`config.mk`:
```
export PLATFORM = asap7
export DESIGN_NAME = l1b_yanitlayici
export DESIGN_NICKNAME = d
export VERILOG_FILES = /design/src/rtl/l1b_yanitlayici_pkg.sv /design/src/rtl/l1b_yanitlayici_buyruk_fifo.sv /design/src/rtl/l1b_yanitlayici.sv
export SDC_FILE = /design/constraint.sdc
export NUM_CORES = 1
export LEC_CHECK = 0
export ABC_AREA = 1
export BUFFER_PORTS_ARGS = -buffer_cell BUFx2_ASAP7_75t_R
export CAP_MARGIN = 0
export CORE_ASPECT_RATIO = 0.6
export CORE_UTILIZATION = 45
export CORNER = BC
export CTS_CLUSTER_SIZE = 40
export DETAILED_ROUTE_END_ITERATION = 7
export PLACE_DENSITY = 0.69
export SLEW_MARGIN = 20
export SYNTH_ARGS = -nofsm -noshare
export SYNTH_HDL_FRONTEND = slang
export SYNTH_HIERARCHICAL = 1
export SYNTH_MINIMUM_KEEP_SIZE = 0
export SYNTH_SLANG_ARGS = --single-unit
```
`constraint.sdc`:
```
# times in ps, capacitances in fF
create_clock -name clk_i -period 270 [get_ports clk_i]
set_clock_uncertainty 5 [all_clocks]
set_input_delay 27 -clock clk_i [delete_from_list [all_inputs] [get_ports clk_i]]
set_output_delay 27 -clock clk_i [all_outputs]
set_load 0.5 [all_outputs]
```
`src/rtl/l1b_yanitlayici_pkg.sv`:
```
// l1b_yanitlayici_pkg: shared widths and helpers for the L1 instruction
// responder slice.
//   PS_BIT             - fetch address width
//   VERI_BIT           - instruction / memory data width
//   L1B_AZAMI_BEKLEYEN - outstanding-request credit. It matches getir2's
//                        2-bit outstanding counter.
package l1b_yanitlayici_pkg;

  localparam int PS_BIT             = 32;
  localparam int VERI_BIT           = 32;
  localparam int L1B_AZAMI_BEKLEYEN = 3;

  // Memory is word addressed, so the byte offset is dropped.
  function automatic logic [PS_BIT-1:0] kelime_hizala(input logic [PS_BIT-1:0] adres);
    return {adres[PS_BIT-1:2], 2'b00};
  endfunction

endpackage

```
`src/rtl/l1b_yanitlayici_buyruk_fifo.sv`:
```
// buyruk_fifo: a small circular FIFO that holds returned instruction words
// until getir2 takes them.
//   clk_i, rstn_i - clock, async active-low reset (clears pointers and count)
//   push, veri    - write veri at the tail (ignored when full)
//   pop           - drop the head (ignored when empty)
//   bas           - head word; reads 0 while empty so nothing stale leaks out
//   dolu          - occupancy
module buyruk_fifo
  import l1b_yanitlayici_pkg::*;
#(
  parameter int DERINLIK = L1B_AZAMI_BEKLEYEN,
  parameter int GENISLIK = VERI_BIT,
  localparam int SW = $clog2(DERINLIK + 1),
  localparam int PW = (DERINLIK > 1) ? $clog2(DERINLIK) : 1
) (
  input  logic                clk_i,
  input  logic                rstn_i,
  input  logic                push,
  input  logic [GENISLIK-1:0] veri,
  input  logic                pop,
  output logic [GENISLIK-1:0] bas,
  output logic [SW-1:0]       dolu
);

  logic [GENISLIK-1:0] mem [DERINLIK];
  logic [PW-1:0]       yaz_ptr, oku_ptr;
  logic                push_ok, pop_ok;

  assign push_ok = push && (dolu != SW'(DERINLIK));
  assign pop_ok  = pop  && (dolu != '0);
  assign bas     = (dolu != '0) ? mem[oku_ptr] : '0;

  // The depth need not be a power of two, so the pointers wrap explicitly.
  function automatic logic [PW-1:0] sonraki(input logic [PW-1:0] p);
    return (p == PW'(DERINLIK - 1)) ? '0 : p + PW'(1);
  endfunction

  always_ff @(posedge clk_i or negedge rstn_i) begin
    if (!rstn_i) begin
      yaz_ptr <= '0;
      oku_ptr <= '0;
      dolu    <= '0;
    end else begin
      if (push_ok) yaz_ptr <= sonraki(yaz_ptr);
      if (pop_ok)  oku_ptr <= sonraki(oku_ptr);
      case ({push_ok, pop_ok})
        2'b10:   dolu <= dolu + SW'(1);
        2'b01:   dolu <= dolu - SW'(1);
        default: dolu <= dolu;
      endcase
    end
  end

  // Storage has no reset. The count and the masking on bas keep it hidden.
  always_ff @(posedge clk_i) begin
    if (push_ok) mem[yaz_ptr] <= veri;
  end

endmodule

```
`src/rtl/l1b_yanitlayici.sv`:
```
// l1b_yanitlayici: forwards getir1 fetch requests to backing memory and
// queues the in-order memory data for getir2. Acceptance is credit based:
// words in flight plus words queued never exceed AZAMI_BEKLEYEN.
//   clk_i, rstn_i                 - clock, async active-low reset
//   g1_istek_*                    - request from getir1 (adres/gecerli in, hazir out)
//   bellek_istek_*                - request to memory (adres/gecerli out, hazir in)
//   bellek_veri_i / _gecerli_i    - in-order read data strobe; cannot be stalled
//   g2_buyruk_*                   - instruction word to getir2 (valid/ready)
//   hata_o                        - sticky protocol error (stray or overflowing data)
module l1b_yanitlayici
  import l1b_yanitlayici_pkg::*;
#(
  parameter int AZAMI_BEKLEYEN = L1B_AZAMI_BEKLEYEN
) (
  input  logic                clk_i,
  input  logic                rstn_i,
  input  logic [PS_BIT-1:0]   g1_istek_adres_i,
  input  logic                g1_istek_gecerli_i,
  output logic                g1_istek_hazir_o,
  output logic [PS_BIT-1:0]   bellek_istek_adres_o,
  output logic                bellek_istek_gecerli_o,
  input  logic                bellek_istek_hazir_i,
  input  logic [VERI_BIT-1:0] bellek_veri_i,
  input  logic                bellek_veri_gecerli_i,
  output logic [VERI_BIT-1:0] g2_buyruk_o,
  output logic                g2_buyruk_gecerli_o,
  input  logic                g2_buyruk_hazir_i,
  output logic                hata_o
);

  localparam int SW = $clog2(AZAMI_BEKLEYEN + 1);
  localparam int BW = SW + 1;

  logic [SW-1:0] ucusta, dolu;
  logic [BW-1:0] bekleyen;
  logic          kabul, veri_ok, pop;

  assign bekleyen = {1'b0, ucusta} + {1'b0, dolu};

  // Gated by reset so no request leaks out while the block is held in reset.
  // The credit check uses registered counts only, so a pop in this cycle
  // frees its slot one cycle later.
  assign kabul = rstn_i && g1_istek_gecerli_i && bellek_istek_hazir_i &&
                 (bekleyen < BW'(AZAMI_BEKLEYEN));

  assign g1_istek_hazir_o       = kabul;
  assign bellek_istek_gecerli_o = kabul;
  assign bellek_istek_adres_o   = kelime_hizala(g1_istek_adres_i);

  // Data with nothing in flight (including leftovers from before a reset)
  // or with the queue already full is dropped.
  assign veri_ok = bellek_veri_gecerli_i && (ucusta != '0) &&
                   (dolu != SW'(AZAMI_BEKLEYEN));

  assign g2_buyruk_gecerli_o = (dolu != '0);
  assign pop                 = g2_buyruk_gecerli_o && g2_buyruk_hazir_i;

  buyruk_fifo #(
    .DERINLIK (AZAMI_BEKLEYEN),
    .GENISLIK (VERI_BIT)
  ) u_fifo (
    .clk_i  (clk_i),
    .rstn_i (rstn_i),
    .push   (veri_ok),
    .veri   (bellek_veri_i),
    .pop    (pop),
    .bas    (g2_buyruk_o),
    .dolu   (dolu)
  );

  always_ff @(posedge clk_i or negedge rstn_i) begin
    if (!rstn_i) begin
      ucusta <= '0;
      hata_o <= 1'b0;
    end else begin
      case ({kabul, veri_ok})
        2'b10:   ucusta <= ucusta + SW'(1);
        2'b01:   ucusta <= ucusta - SW'(1);
        default: ucusta <= ucusta;
      endcase
      if (bellek_veri_gecerli_i && !veri_ok) hata_o <= 1'b1;
    end
  end

endmodule

```
=== After elaboration in Yosys (flattened, before gate mapping) ===
Memories as Yosys holds them, arrays and structs flattened.
Index checks and enable logic that the tools add are counted.

* Divide/modulo/power cells: 0
* Muxes and demuxes: 7
* Multipliers: 0
* Order comparisons: 1
* Shifts and indexed selects: 0
* Reductions and logical operators: 14
* Equality and inequality tests: 7
* Bitwise operators: 0
* $add $sub $neg: 7

{| class="wikitable"
|+ Operators by type and width
! kind !! count
|-
| two-way mux 32 bit || 1
|-
| logical AND 1 bit || 9
|-
| adder 2 x 1 -> 2 bit (second input constant) || 4
|-
| == test 2 bit (second input constant) || 4
|-
| one-hot mux 2 bit (2 select lines) || 2
|-
| nonzero test 2 bit || 4
|-
| == test 2 x 1 -> 1 bit (second input constant) || 2
|-
| two-way mux 2 bit || 2
|-
| subtractor 2 x 1 -> 2 bit (second input constant) || 2
|-
| adder 2 x 2 -> 3 bit || 1
|-
| less-than comparator 3 x 2 -> 1 bit (second input constant) || 1
|-
| two-way mux 1 bit || 2
|-
| != test 2 bit (second input constant) || 1
|-
| logical NOT 1 bit || 1
|}

* Bits in read-only memories: 0
* Output and inout bits: 68
* Bits in writable memories: 96
* Input port bits: 70
* Bits in latches: 0
* Bits in registers: 9
* Logic and storage cells: 42
* Memories: 1

{| class="wikitable"
|+ Memory list
! name !! words !! width !! read ports !! clocked after memory_dff !! wr ports !! line !! text
|-
| u_fifo.mem || 3 || 32 || 1 || 0 || 1 || l1b_yanitlayici_buyruk_fifo.sv:25 || <nowiki>logic [GENISLIK-1:0] mem [DERINLIK];</nowiki>
|}

=== Depth between registers and ports, before layout ===
Gate-level depths: netlist of the first run.

* Depth after elaboration: 6
* Depth in mapped cells: 9
* Mapped depth without buffers: 8

=== Cells and area by module ===
Netlist of the first run, hierarchy kept.

{| class="wikitable"
|+ By module, submodules not included
! module !! instances !! cells an instance !! sequential area each (µm²) !! area each (µm²)
|-
| buyruk_fifo || 1 || 629 || 30.268 || 79.548
|-
| l1b_yanitlayici || 1 || 73 || 1.137 || 7.305
|}

=== Least setup slack after synthesis of the first run ===
No wires, ideal clock.

* Path type: reg-to-reg
* From: register u_fifo.dolu[1]
* To: memory u_fifo/mem[0][0] (netlist bit)
* Setup slack: 32.6 ps
* Period minus slack after synthesis: 237.4 ps
* Buffers on the path: 2
* Library setup time: 14.6 ps
* Data required time: 250.4 ps
* Arrival time: 217.8 ps
* Stages on the path, launching flop included: 10
* Path through: DFFASRHQNx1 > INVx1 > NAND2x1 > INVx1 > NOR2x2 > OAI21x1 > OR2x2 > BUFx4f > BUFx6f > OAI21x1

* Cells in the longest elaborated chain, start to end: 5

{| class="wikitable"
|+ Ends and longest elaborated chain
! what !! line !! text
|-
| from (decl) || l1b_yanitlayici_buyruk_fifo.sv:22 || <nowiki>output logic [SW-1:0] dolu</nowiki>
|-
| from (signal assigned) || l1b_yanitlayici_buyruk_fifo.sv:47 || <nowiki>2'b10: dolu <= dolu + SW'(1);</nowiki>
|-
| from (signal assigned) || l1b_yanitlayici_buyruk_fifo.sv:48 || <nowiki>2'b01: dolu <= dolu - SW'(1);</nowiki>
|-
| from (signal assigned) || l1b_yanitlayici_buyruk_fifo.sv:49 || <nowiki>default: dolu <= dolu;</nowiki>
|-
| != test 2 bit || l1b_yanitlayici.sv:53 || <nowiki>(dolu != SW'(AZAMI_BEKLEYEN));</nowiki>
|-
| logical AND 1 bit || l1b_yanitlayici.sv:52 || <nowiki>assign veri_ok = bellek_veri_gecerli_i && (ucusta != '0) &&</nowiki>
|-
| named net veri_ok || l1b_yanitlayici.sv:36 || <nowiki>logic kabul, veri_ok, pop;</nowiki>
|-
| logical AND 1 bit || l1b_yanitlayici_buyruk_fifo.sv:29 || <nowiki>assign push_ok = push && (dolu != SW'(DERINLIK));</nowiki>
|-
| two-way mux 1 bit || l1b_yanitlayici_buyruk_fifo.sv:56 || <nowiki>if (push_ok) mem[yaz_ptr] <= veri;</nowiki>
|-
| two-way mux 1 bit (not written as such) || l1b_yanitlayici_buyruk_fifo.sv:56 ||
|-
| to (decl) || l1b_yanitlayici_buyruk_fifo.sv:25 ||
|}

The timed path passes the listed nets, and every way through them passes these cells.

=== Final worst setup path of the first run ===
* From: register u_fifo.oku_ptr[0]
* To: output g2_buyruk_o[22]

* Cells in the longest elaborated chain, start to end: 2

{| class="wikitable"
|+ Ends and longest elaborated chain
! what !! line !! text
|-
| from (decl) || l1b_yanitlayici_buyruk_fifo.sv:26 || <nowiki>logic [PW-1:0] yaz_ptr, oku_ptr;</nowiki>
|-
| from (signal assigned) || l1b_yanitlayici_buyruk_fifo.sv:45 || <nowiki>if (pop_ok) oku_ptr <= sonraki(oku_ptr);</nowiki>
|-
| memory read (3 x 32 bit) || - ||
|-
| two-way mux 32 bit || l1b_yanitlayici_buyruk_fifo.sv:31 || <nowiki>assign bas = (dolu != '0) ? mem[oku_ptr] : '0;</nowiki>
|-
| to (decl) || l1b_yanitlayici.sv:25 || <nowiki>output logic [VERI_BIT-1:0] g2_buyruk_o,</nowiki>
|}

Every way passes these cells.

==> results of run 1 <==
==> power groups by stage <==
| stage | Clock [W] | Combinational, W | Sequential, W |
|---|---|---|---|
| after global placement | 0 | 0.00191 | 0.00124 |
| after CTS | 0.000324 | 0.00196 | 0.00122 |
| after global routing | 0.000339 | 0.00205 | 0.00123 |
| final | 0.000319 | 0.00195 | 0.00122 |
| after floorplan | 0 | 0.00170 | 0.00122 |
| after detailed placement | 0 | 0.00194 | 0.00125 |
==> sequential cells by signal, indices dropped and copies added, names as in the netlist <==
| register | count |
|---|---|
| u_fifo/oku_ptr | 2 |
| ucusta | 2 |
| hata_o | 1 |
| u_fifo/yaz_ptr | 2 |
| u_fifo/dolu | 2 |
| u_fifo/mem | 96 |
==> worst max-delay path, stage by stage (launching register included) <==
cell	delay, ps
DFFASRHQNx1	56
AND2x2	44
BUFx6f	28
AOI21x1	13
AOI21x1	10
BUFx2	17
==> placed cells by master, fill, tap and decap left out, types with 15 or more instances in the layout <==
master and count:
BUFx2 135, DFFHQNx1 96, BUFx3 15, NOR2x1 39, AOI21x1 67, NAND2x1 40, OAI21x1 203, INVx1 137
==> Yosys cell counts <==
| library cell | instances |
|---|---|
| AND2x2 | 3 |
| AO21x1 | 1 |
| AOI21x1 | 67 |
| BUFx12f | 6 |
| BUFx2 | 55 |
| BUFx3 | 9 |
| BUFx4f | 3 |
| BUFx6f | 7 |
| DFFASRHQNx1 | 9 |
| DFFHQNx1 | 96 |
| INVx1 | 137 |
| INVx2 | 5 |
| INVx3 | 1 |
| NAND2x1 | 40 |
| NAND2x2 | 5 |
| NAND3x1 | 4 |
| NOR2x1 | 39 |
| NOR2x2 | 3 |
| OAI21x1 | 203 |
| OAI22x1 | 1 |
| OR2x2 | 4 |
| TIEHIx1 | 2 |
| TIELOx1 | 1 |
| XOR2x2 | 1 |
==> metrics by stage <==
stage                     worst slack (ps)  util [%]  area (sq um)  hold WS [ps]
after global routing                  4.59      50.9          95.8        0.0442
after global placement                25.3      47.6          89.5          26.4
after CTS                             12.9      50.9          95.8         0.210
after floorplan                       32.6         -          87.2          5.10
final                                 12.9      50.9          95.8          1.48
after detailed placement              24.7      47.6          89.5          26.5
==> final timing paths <==
path | startpoint | to | cells after the start
worst max-delay path | u_fifo/oku_ptr[0] | g2_buyruk_o[22] | 5
worst min-delay path | bellek_veri_i[19] | u_fifo/mem[1][19] | 4
worst max register to register | u_fifo/dolu[1] | u_fifo/mem[1][26] | 8
worst min register to register | u_fifo/mem[1][4] | u_fifo/mem[1][4] | 3
max in group asynchronous | rstn_i | u_fifo/oku_ptr[0] | 4
min in group asynchronous | rstn_i | ucusta[1] | 4
==> cell type report <==
type	count	area (sq um)
Multi-Input combinational cell	371	41.2
Tap cell	78	2.27
Inverter	143	6.36
Tie cell	11	0.481
Timing Repair Buffer	158	12.3
Clock inverter	7	0.860
Sequential cell	105	31.4
Clock buffer	9	0.919
Fill cell	1003	92.4
==> layer usage <==
layer | track usage [%] | up-vias | wire (um) | share of wire (%)
M7 | 0 | - | 0 | 0
M2 | 19.7 | 3289 | 677 | 40
M6 | 0.246 | 0 | 1 | 0.059
M5 | 1.34 | 16 | 34 | 2.0
M3 | 16.9 | 298 | 809 | 48
M4 | 2.75 | 83 | 162 | 9.6
M1 | - | 2343 | - | -
==> cells by family (layout without fill, tap and decap cells) <==
family | count (synthesis) | count (layout) | synth area share, %
AOI/OAI and AO/OA | 272 | 272 | 36.5
buffers and inverters | 223 | 317 | 16.2
DFF | 105 | 105 | 36.2
and+or+nand+nor | 98 | 98 | 10.7
other | 3 | 11 | 0.151
xor gates and xnor gates | 1 | 1 | 0.185
==> impl_metrics.yaml, run 1 <==
power_and_ir_drop:
  p_sw_w: 0.00165
  leakagePower_nw: 49.9
  p_per_area_mw_per_mm2: 36300
  power_frac_seq_pct: 35.0
  p_sw_share_pct: 47.4
  vdd_drop_max_uv: 10500
  finalPower_w: 0.00348
  combPwrFrac_pct: 55.9
  power.internal_w: 0.00183
  clkPwrFrac_pct: 9.2
clock_tree:
  clock_path_buffers: 2
  h-tree-depth: 3
  cts_resized: 0
  clock_latency_ps: 50
  post-cts-setup-buffers: 0
  cts_tree: "done"
  cts.sinks: 105
  numCtsBuffers: 9
  root_buffer: "BUFx4"
  clkSlewWorstSetupHoldPaths_ps: 23
  ctsHoldBuffers: 62
run:
  maxCapViolCount: 0
critical_path:
  cp-end-kind: "output pin"
  r2r_slack_ps: 19
  startpoint_type: "register"
  path_max_fanout: 15
  crit_type: "register to output pin"
  crit_required_ps: 238
  cp.arrival_ps: 225
floorplan:
  initial_utilization_pct: 46.1
  num_rows: 39
  die_area_sq_um: 254
  core_sq_um: 188
  die_x_um: 19.9
  dieHeight_um: 12.8
  io_pins: 138
timing:
  grt_setup_unrepaired: "no"
  finalCriticalPeriod_ps: 257
  max_freq_mhz: 3890
  relSlewSlack_pct: 60.2
  fin_tns_setup_ps: 0
  report.final.slew_viol_count: 0
  worst_pin_slew_ps: 127
  setup_viol: 0
  post-route-period-util_pct: 95.2
  final_hold_viol_count: 0
detailed_routing:
  route.detailed.drc: 0
  vias: 6029
  wirelength_um: 1690
  drt_iter0_drc: 95
  wl_per_cell_um: 1.91
  avgViaCountPerCell: 6.84
  antenna_left: 0
  firstDrtPassIters: 4
synthesis:
  synth_area_leaders: "DFFHQNx1 32%, OAI21x1 27%, AOI21x1 9.0%"
  postSynthAreaPerCell_sq_um: 0.124
  synthesis.area_sq_um: 86.9
  syn_inst: 702
  synth_top_area_share_pct: 32.2
  ys_types: 24
  yosysSeqAreaShare_pct: 36.2
  ys_warn_count: 33
  ys_ff_latch: 105
  synth_area_leader_cell: "DFFHQNx1"
min_path:
  min_path_type: "input port to register"
global_routing:
  grt_overflow: 0
  grt_first_pass_wirelength_um: 2760
  gr-usage-all-layers_pct: 8.38
  grt_max_degree: 46
  grt_pass1_vias: 5829
finish:
  syn_to_final_growth_pct: 10.3
  diodes: 0
  num-nets-final: 869
  drive_gt1_share_pct: 24.4
  final_cells: 882
placement:
  dp.cells: 804
  port_buffers: 73
  gp_congestion: 0.535
  dp_hpwl_um: 1190
outcome:
  outcome: "finished, final reports clean"
Power figures use the tool's default switching activity.
==> run 2: changes to the inputs <==
--- a/config.mk
+++ b/config.mk
@@ -11,6 +11,7 @@
 export CORE_ASPECT_RATIO = 0.6
 export CORE_UTILIZATION = 45
 export CORNER = BC
+export CTS_BUF_LIST = BUFx8_ASAP7_75t_R BUFx16f_ASAP7_75t_R
 export CTS_CLUSTER_SIZE = 40
 export DETAILED_ROUTE_END_ITERATION = 7
 export PLACE_DENSITY = 0.69
==> impl_metrics.yaml, run 2 (synthesized netlist as in run 1, its figures left out) <==
clock_tree:
  root_buffer: "BUFx8"
  post-cts-setup-buffers: 0
  clkSlewWorstSetupHoldPaths_ps: 16
  clock_latency_ps: 43
  ctsHoldBuffers: 35
  h-tree-depth: 3
  cts_tree: "done"
  cts_resized: 0
  cts.sinks: 105
  numCtsBuffers: 9
  clock_path_buffers: 2
timing:
  fin_tns_setup_ps: 0
  final_hold_viol_count: 0
  max_freq_mhz: 4040
  worst_pin_slew_ps: 121
  post-route-period-util_pct: 91.6
  setup_viol: 0
  grt_setup_unrepaired: "no"
  finalCriticalPeriod_ps: 247
  relSlewSlack_pct: 62.1
  report.final.slew_viol_count: 0
critical_path:
  crit_required_ps: 238
  r2r_slack_ps: 24
  startpoint_type: "register"
  cp.arrival_ps: 215
  path_max_fanout: 15
  cp-end-kind: "output pin"
  crit_type: "register to output pin"
detailed_routing:
  dr_wl_m3_um: 799
  avgViaCountPerCell: 6.92
  wirelength_um: 1670
  antenna_left: 0
  firstDrtPassIters: 3
  route.m4.wl_um: 171
  wl_m2_um: 665
  drt_iter0_drc: 103
  vias: 5916
  wl_per_cell_um: 1.96
  route.detailed.drc: 0
power_and_ir_drop:
  vdd_drop_max_uv: 10900
  p_per_area_mw_per_mm2: 37600
  leakagePower_nw: 49.5
finish:
  final.fill_count: 996
  syn_to_final_growth_pct: 8.83
  drive_gt1_share_pct: 21.8
  num-nets-final: 842
  most-common-layout-cells: "203 x OAI21x1, 137 x INVx1, 108 x BUFx2"
  regMostFlops: "u_fifo/mem"
  diodes: 0
  mostFrequentLayoutCell: "OAI21x1"
  largest_register_ffs: 96
  fin_util_pct: 50.2
floorplan:
  initial_utilization_pct: 46.1
  core_sq_um: 188
  num_rows: 39
  dieHeight_um: 12.8
  io_pins: 138
  die_x_um: 19.9
  die_area_sq_um: 254
global_routing:
  grt_first_pass_wirelength_um: 2710
  gr-usage-all-layers_pct: 8.30
  grt_pass1_vias: 5657
  grt_max_degree: 46
  grt_overflow: 0
min_path:
  min_path_type: "input port to asynchronous set/reset pin"
placement:
  gp_congestion: 0.535
  port_buffers: 73
  dp_hpwl_um: 1190
run:
  maxCapViolCount: 0
outcome:
  outcome: "finished, final reports clean"
[run 2: changes by cell type in the layout (fill, tap and decap cells not counted)]
| cell | delta |
|---|---|
| BUFx4 | -9 |
| BUFx8 | +9 |
| BUFx2 | -27 |
[run 2: final timing paths]
path,from,to,depth (start not counted)
setup / recovery,u_fifo/oku_ptr[0],g2_buyruk_o[22],5
hold / removal,rstn_i,ucusta[1],3
setup reg to reg,u_fifo/dolu[1],u_fifo/mem[1][23],8
hold reg to reg,u_fifo/mem[0][27],u_fifo/mem[0][27],3
max in group asynchronous,rstn_i,u_fifo/yaz_ptr[1],3
min in group clk_i,bellek_veri_i[26],u_fifo/mem[0][26],4
[run 2: layout make-up]
cell class | count | area, sq um | area share [%]
Clock buffer | 9 | 1.57 | 1.67
Clock inverter | 7 | 0.860 | 0.910
Inverter | 143 | 6.36 | 6.73
Multi-Input combinational cell | 371 | 41.2 | 43.6
Sequential cell | 105 | 31.4 | 33.2
Tap cell | 78 | 2.27 | 2.41
Tie cell | 11 | 0.481 | 0.509
Timing Repair Buffer | 131 | 10.4 | 11.0
[run 2: where the power goes]
group / leakage, nW / switching, W / internal, W
Clock: 1.87 / 0.000227 / 0.000170
Combinational: 31.4 / 0.00129 / 0.000649
Sequential: 16.2 / 0.000143 / 0.00108
[run 2: critical path, stage by stage, from the launching register on]
cell and delay (ps):
DFFASRHQNx1 54, AND2x2 44, BUFx6f 28, AOI21x1 14
AOI21x1 10, BUFx2 17
[run 2: per-layer routing]
layer	GRT usage (%)	up-vias	share of wire, %
M1	-	2289	-
M2	19.6	3221	40
M3	16.5	308	48
M4	2.87	82	10
M5	1.35	16	2.0
M6	0.246	0	0.060
M7	0	-	0
[run 2: metrics by stage]
stage	worst slack (ps)	hold slack [ps]	instance area, sq um	total power (W)	instances
3_5_place_dp	24.7	26.5	89.5	0.00319	804
2_1_floorplan	32.6	5.10	87.2	0.00292	710
5_1_grt	13.6	2.20	94.5	0.00370	855
3_3_place_gp	25.3	26.4	89.5	0.00315	804
4_1_cts	22.7	1.57	94.5	0.00358	855
6_report	22.8	3.12	94.5	0.00356	855
==> run 3: changes to the inputs <==
--- a/config.mk
+++ b/config.mk
@@ -9,12 +9,11 @@
 export BUFFER_PORTS_ARGS = -buffer_cell BUFx2_ASAP7_75t_R
 export CAP_MARGIN = 0
 export CORE_ASPECT_RATIO = 0.6
-export CORE_UTILIZATION = 45
+export CORE_UTILIZATION = 35
 export CORNER = BC
 export CTS_BUF_LIST = BUFx8_ASAP7_75t_R BUFx16f_ASAP7_75t_R
 export CTS_CLUSTER_SIZE = 40
 export DETAILED_ROUTE_END_ITERATION = 7
-export PLACE_DENSITY = 0.69
 export SLEW_MARGIN = 20
 export SYNTH_ARGS = -nofsm -noshare
 export SYNTH_HDL_FRONTEND = slang
==> impl_metrics.yaml, run 3 (synthesized netlist as in run 1, its figures left out) <==
power_and_ir_drop:
  finalPower_w: 0.00357
  power.internal_w: 0.00195
  p_sw_share_pct: 45.4
  power_frac_seq_pct: 34.1
  vdd_drop_max_uv: 9040
  p_per_area_mw_per_mm2: 37600
  combPwrFrac_pct: 53.8
  p_sw_w: 0.00162
  clkPwrFrac_pct: 12.1
  leakagePower_nw: 50.0
clock_tree:
  h-tree-depth: 3
  cts.sinks: 105
  numCtsBuffers: 9
  clock_latency_ps: 43
  root_buffer: "BUFx8"
  cts_resized: 0
  clock_path_buffers: 2
  clkSlewWorstSetupHoldPaths_ps: 15
  cts_tree: "done"
detailed_routing:
  drt_iter0_drc: 39
  antenna_left: 0
  dr_wl_m3_um: 689
  firstDrtPassIters: 4
  route.detailed.drc: 0
  wl_per_cell_um: 1.92
  wl_m2_um: 798
  avgViaCountPerCell: 6.56
  vias: 5678
  route.m4.wl_um: 117
  wirelength_um: 1660
finish:
  largest_register_ffs: 96
  num-nets-final: 842
  syn_to_final_growth_pct: 9.27
  drive_gt1_share_pct: 21.6
  diodes: 0
  final_cells: 865
  regMostFlops: "u_fifo/mem"
  mostFrequentLayoutCell: "OAI21x1"
  most-common-layout-cells: "203 x OAI21x1, 138 x INVx1, 108 x BUFx2"
  final.fill_count: 1245
timing:
  max_freq_mhz: 3870
  fin_tns_setup_ps: 0
  grt_setup_unrepaired: "no"
  worst_pin_slew_ps: 114
  final_hold_viol_count: 0
  post-route-period-util_pct: 95.6
  report.final.slew_viol_count: 0
  finalCriticalPeriod_ps: 258
  setup_viol: 0
  relSlewSlack_pct: 64.4
floorplan:
  num_rows: 44
  dieHeight_um: 14.2
  die_x_um: 22.3
  io_pins: 138
  initial_utilization_pct: 36.0
  die_area_sq_um: 317
  core_sq_um: 241
critical_path:
  cp.arrival_ps: 226
  crit_required_ps: 238
  startpoint_type: "register"
  crit_type: "register to output pin"
  path_max_fanout: 16
  cp-end-kind: "output pin"
min_path:
  min_path_type: "input port to asynchronous set/reset pin"
placement:
  port_buffers: 73
  dp.cells: 814
  dp_hpwl_um: 1140
  gp_congestion: 0.530
global_routing:
  grt_overflow: 0
  use_m3_pct: 11.2
  grt_max_degree: 45
  grt_first_pass_wirelength_um: 2640
  use_m2_pct: 17.6
  gr-usage-all-layers_pct: 6.70
  grt_busiest_layer: "M2"
  grt_pass1_vias: 5063
  grtUsagem4_pct: 2.12
run:
  maxCapViolCount: 0
outcome:
  outcome: "finished, final reports clean"
## run 3: repair_timing
item	CTS	global route
setup buffers	0	0
hold endpoints to repair	106	0
hold buffers	35	0
## run 3: area by class of cell
type                       instances  area (sq um)  area share (%)
clock inverter                     4         0.277           0.292
timing repair buffer             131          10.4            10.9
tie                               11         0.481           0.507
inverter                         143          6.36            6.70
clock buffer                      12          2.25            2.37
tap                               88          2.57            2.70
multi-input combinational        371          41.2            43.4
sequential                       105          31.4            33.1
## run 3: power groups by stage
stage | Sequential, W | Combinational [W] | Clock (W)
after floorplan | 0.00122 | 0.00170 | 0
after global placement | 0.00124 | 0.00192 | 0
after CTS | 0.00122 | 0.00194 | 0.000439
final | 0.00122 | 0.00192 | 0.000433
after detailed placement | 0.00124 | 0.00193 | 0
after global routing | 0.00123 | 0.00204 | 0.000456
## run 3: metrics by stage
step	utilization [%]	worst slack, ps	hold WS, ps	area [sq um]
global route	39.3	0.587	4.04	94.9
finish	39.3	11.7	2.80	94.9
CTS	39.3	9.17	2.47	94.9
detailed placement	37.2	31.4	26.2	89.8
global placement	37.2	32.7	26.3	89.8
floorplan	-	32.6	5.10	87.2
## run 3: path summary, 6_finish.rpt
| path | startpoint | to | slack, ps | cells after the start |
|---|---|---|---|---|
| setup / recovery | u_fifo/oku_ptr[1] | g2_buyruk_o[22] | 12 | 5 |
| hold / removal | rstn_i | ucusta[1] | 3 | 3 |
| setup reg to reg | u_fifo/dolu[0] | u_fifo/mem[1][29] | 31 | 8 |
| hold reg to reg | u_fifo/mem[0][26] | u_fifo/mem[0][26] | 38 | 3 |
| max in group asynchronous | rstn_i | u_fifo/oku_ptr[0] | 242 | 3 |
| min in group clk_i | bellek_veri_i[0] | u_fifo/mem[1][0] | 8 | 4 |
## run 3: critical path, stage by stage, from the launching register on
cell	delay, ps
DFFASRHQNx1	57
AND2x2	49
BUFx3	33
AOI21x1	12
AOI21x1	10
BUFx2	17
## run 3: layer usage
metal	vias to the layer above	part of all wire (%)
M6	0	0.72
M3	230	41
M4	79	7.0
M2	3046	48
M7	-	0
M5	34	2.8
M1	2289	-
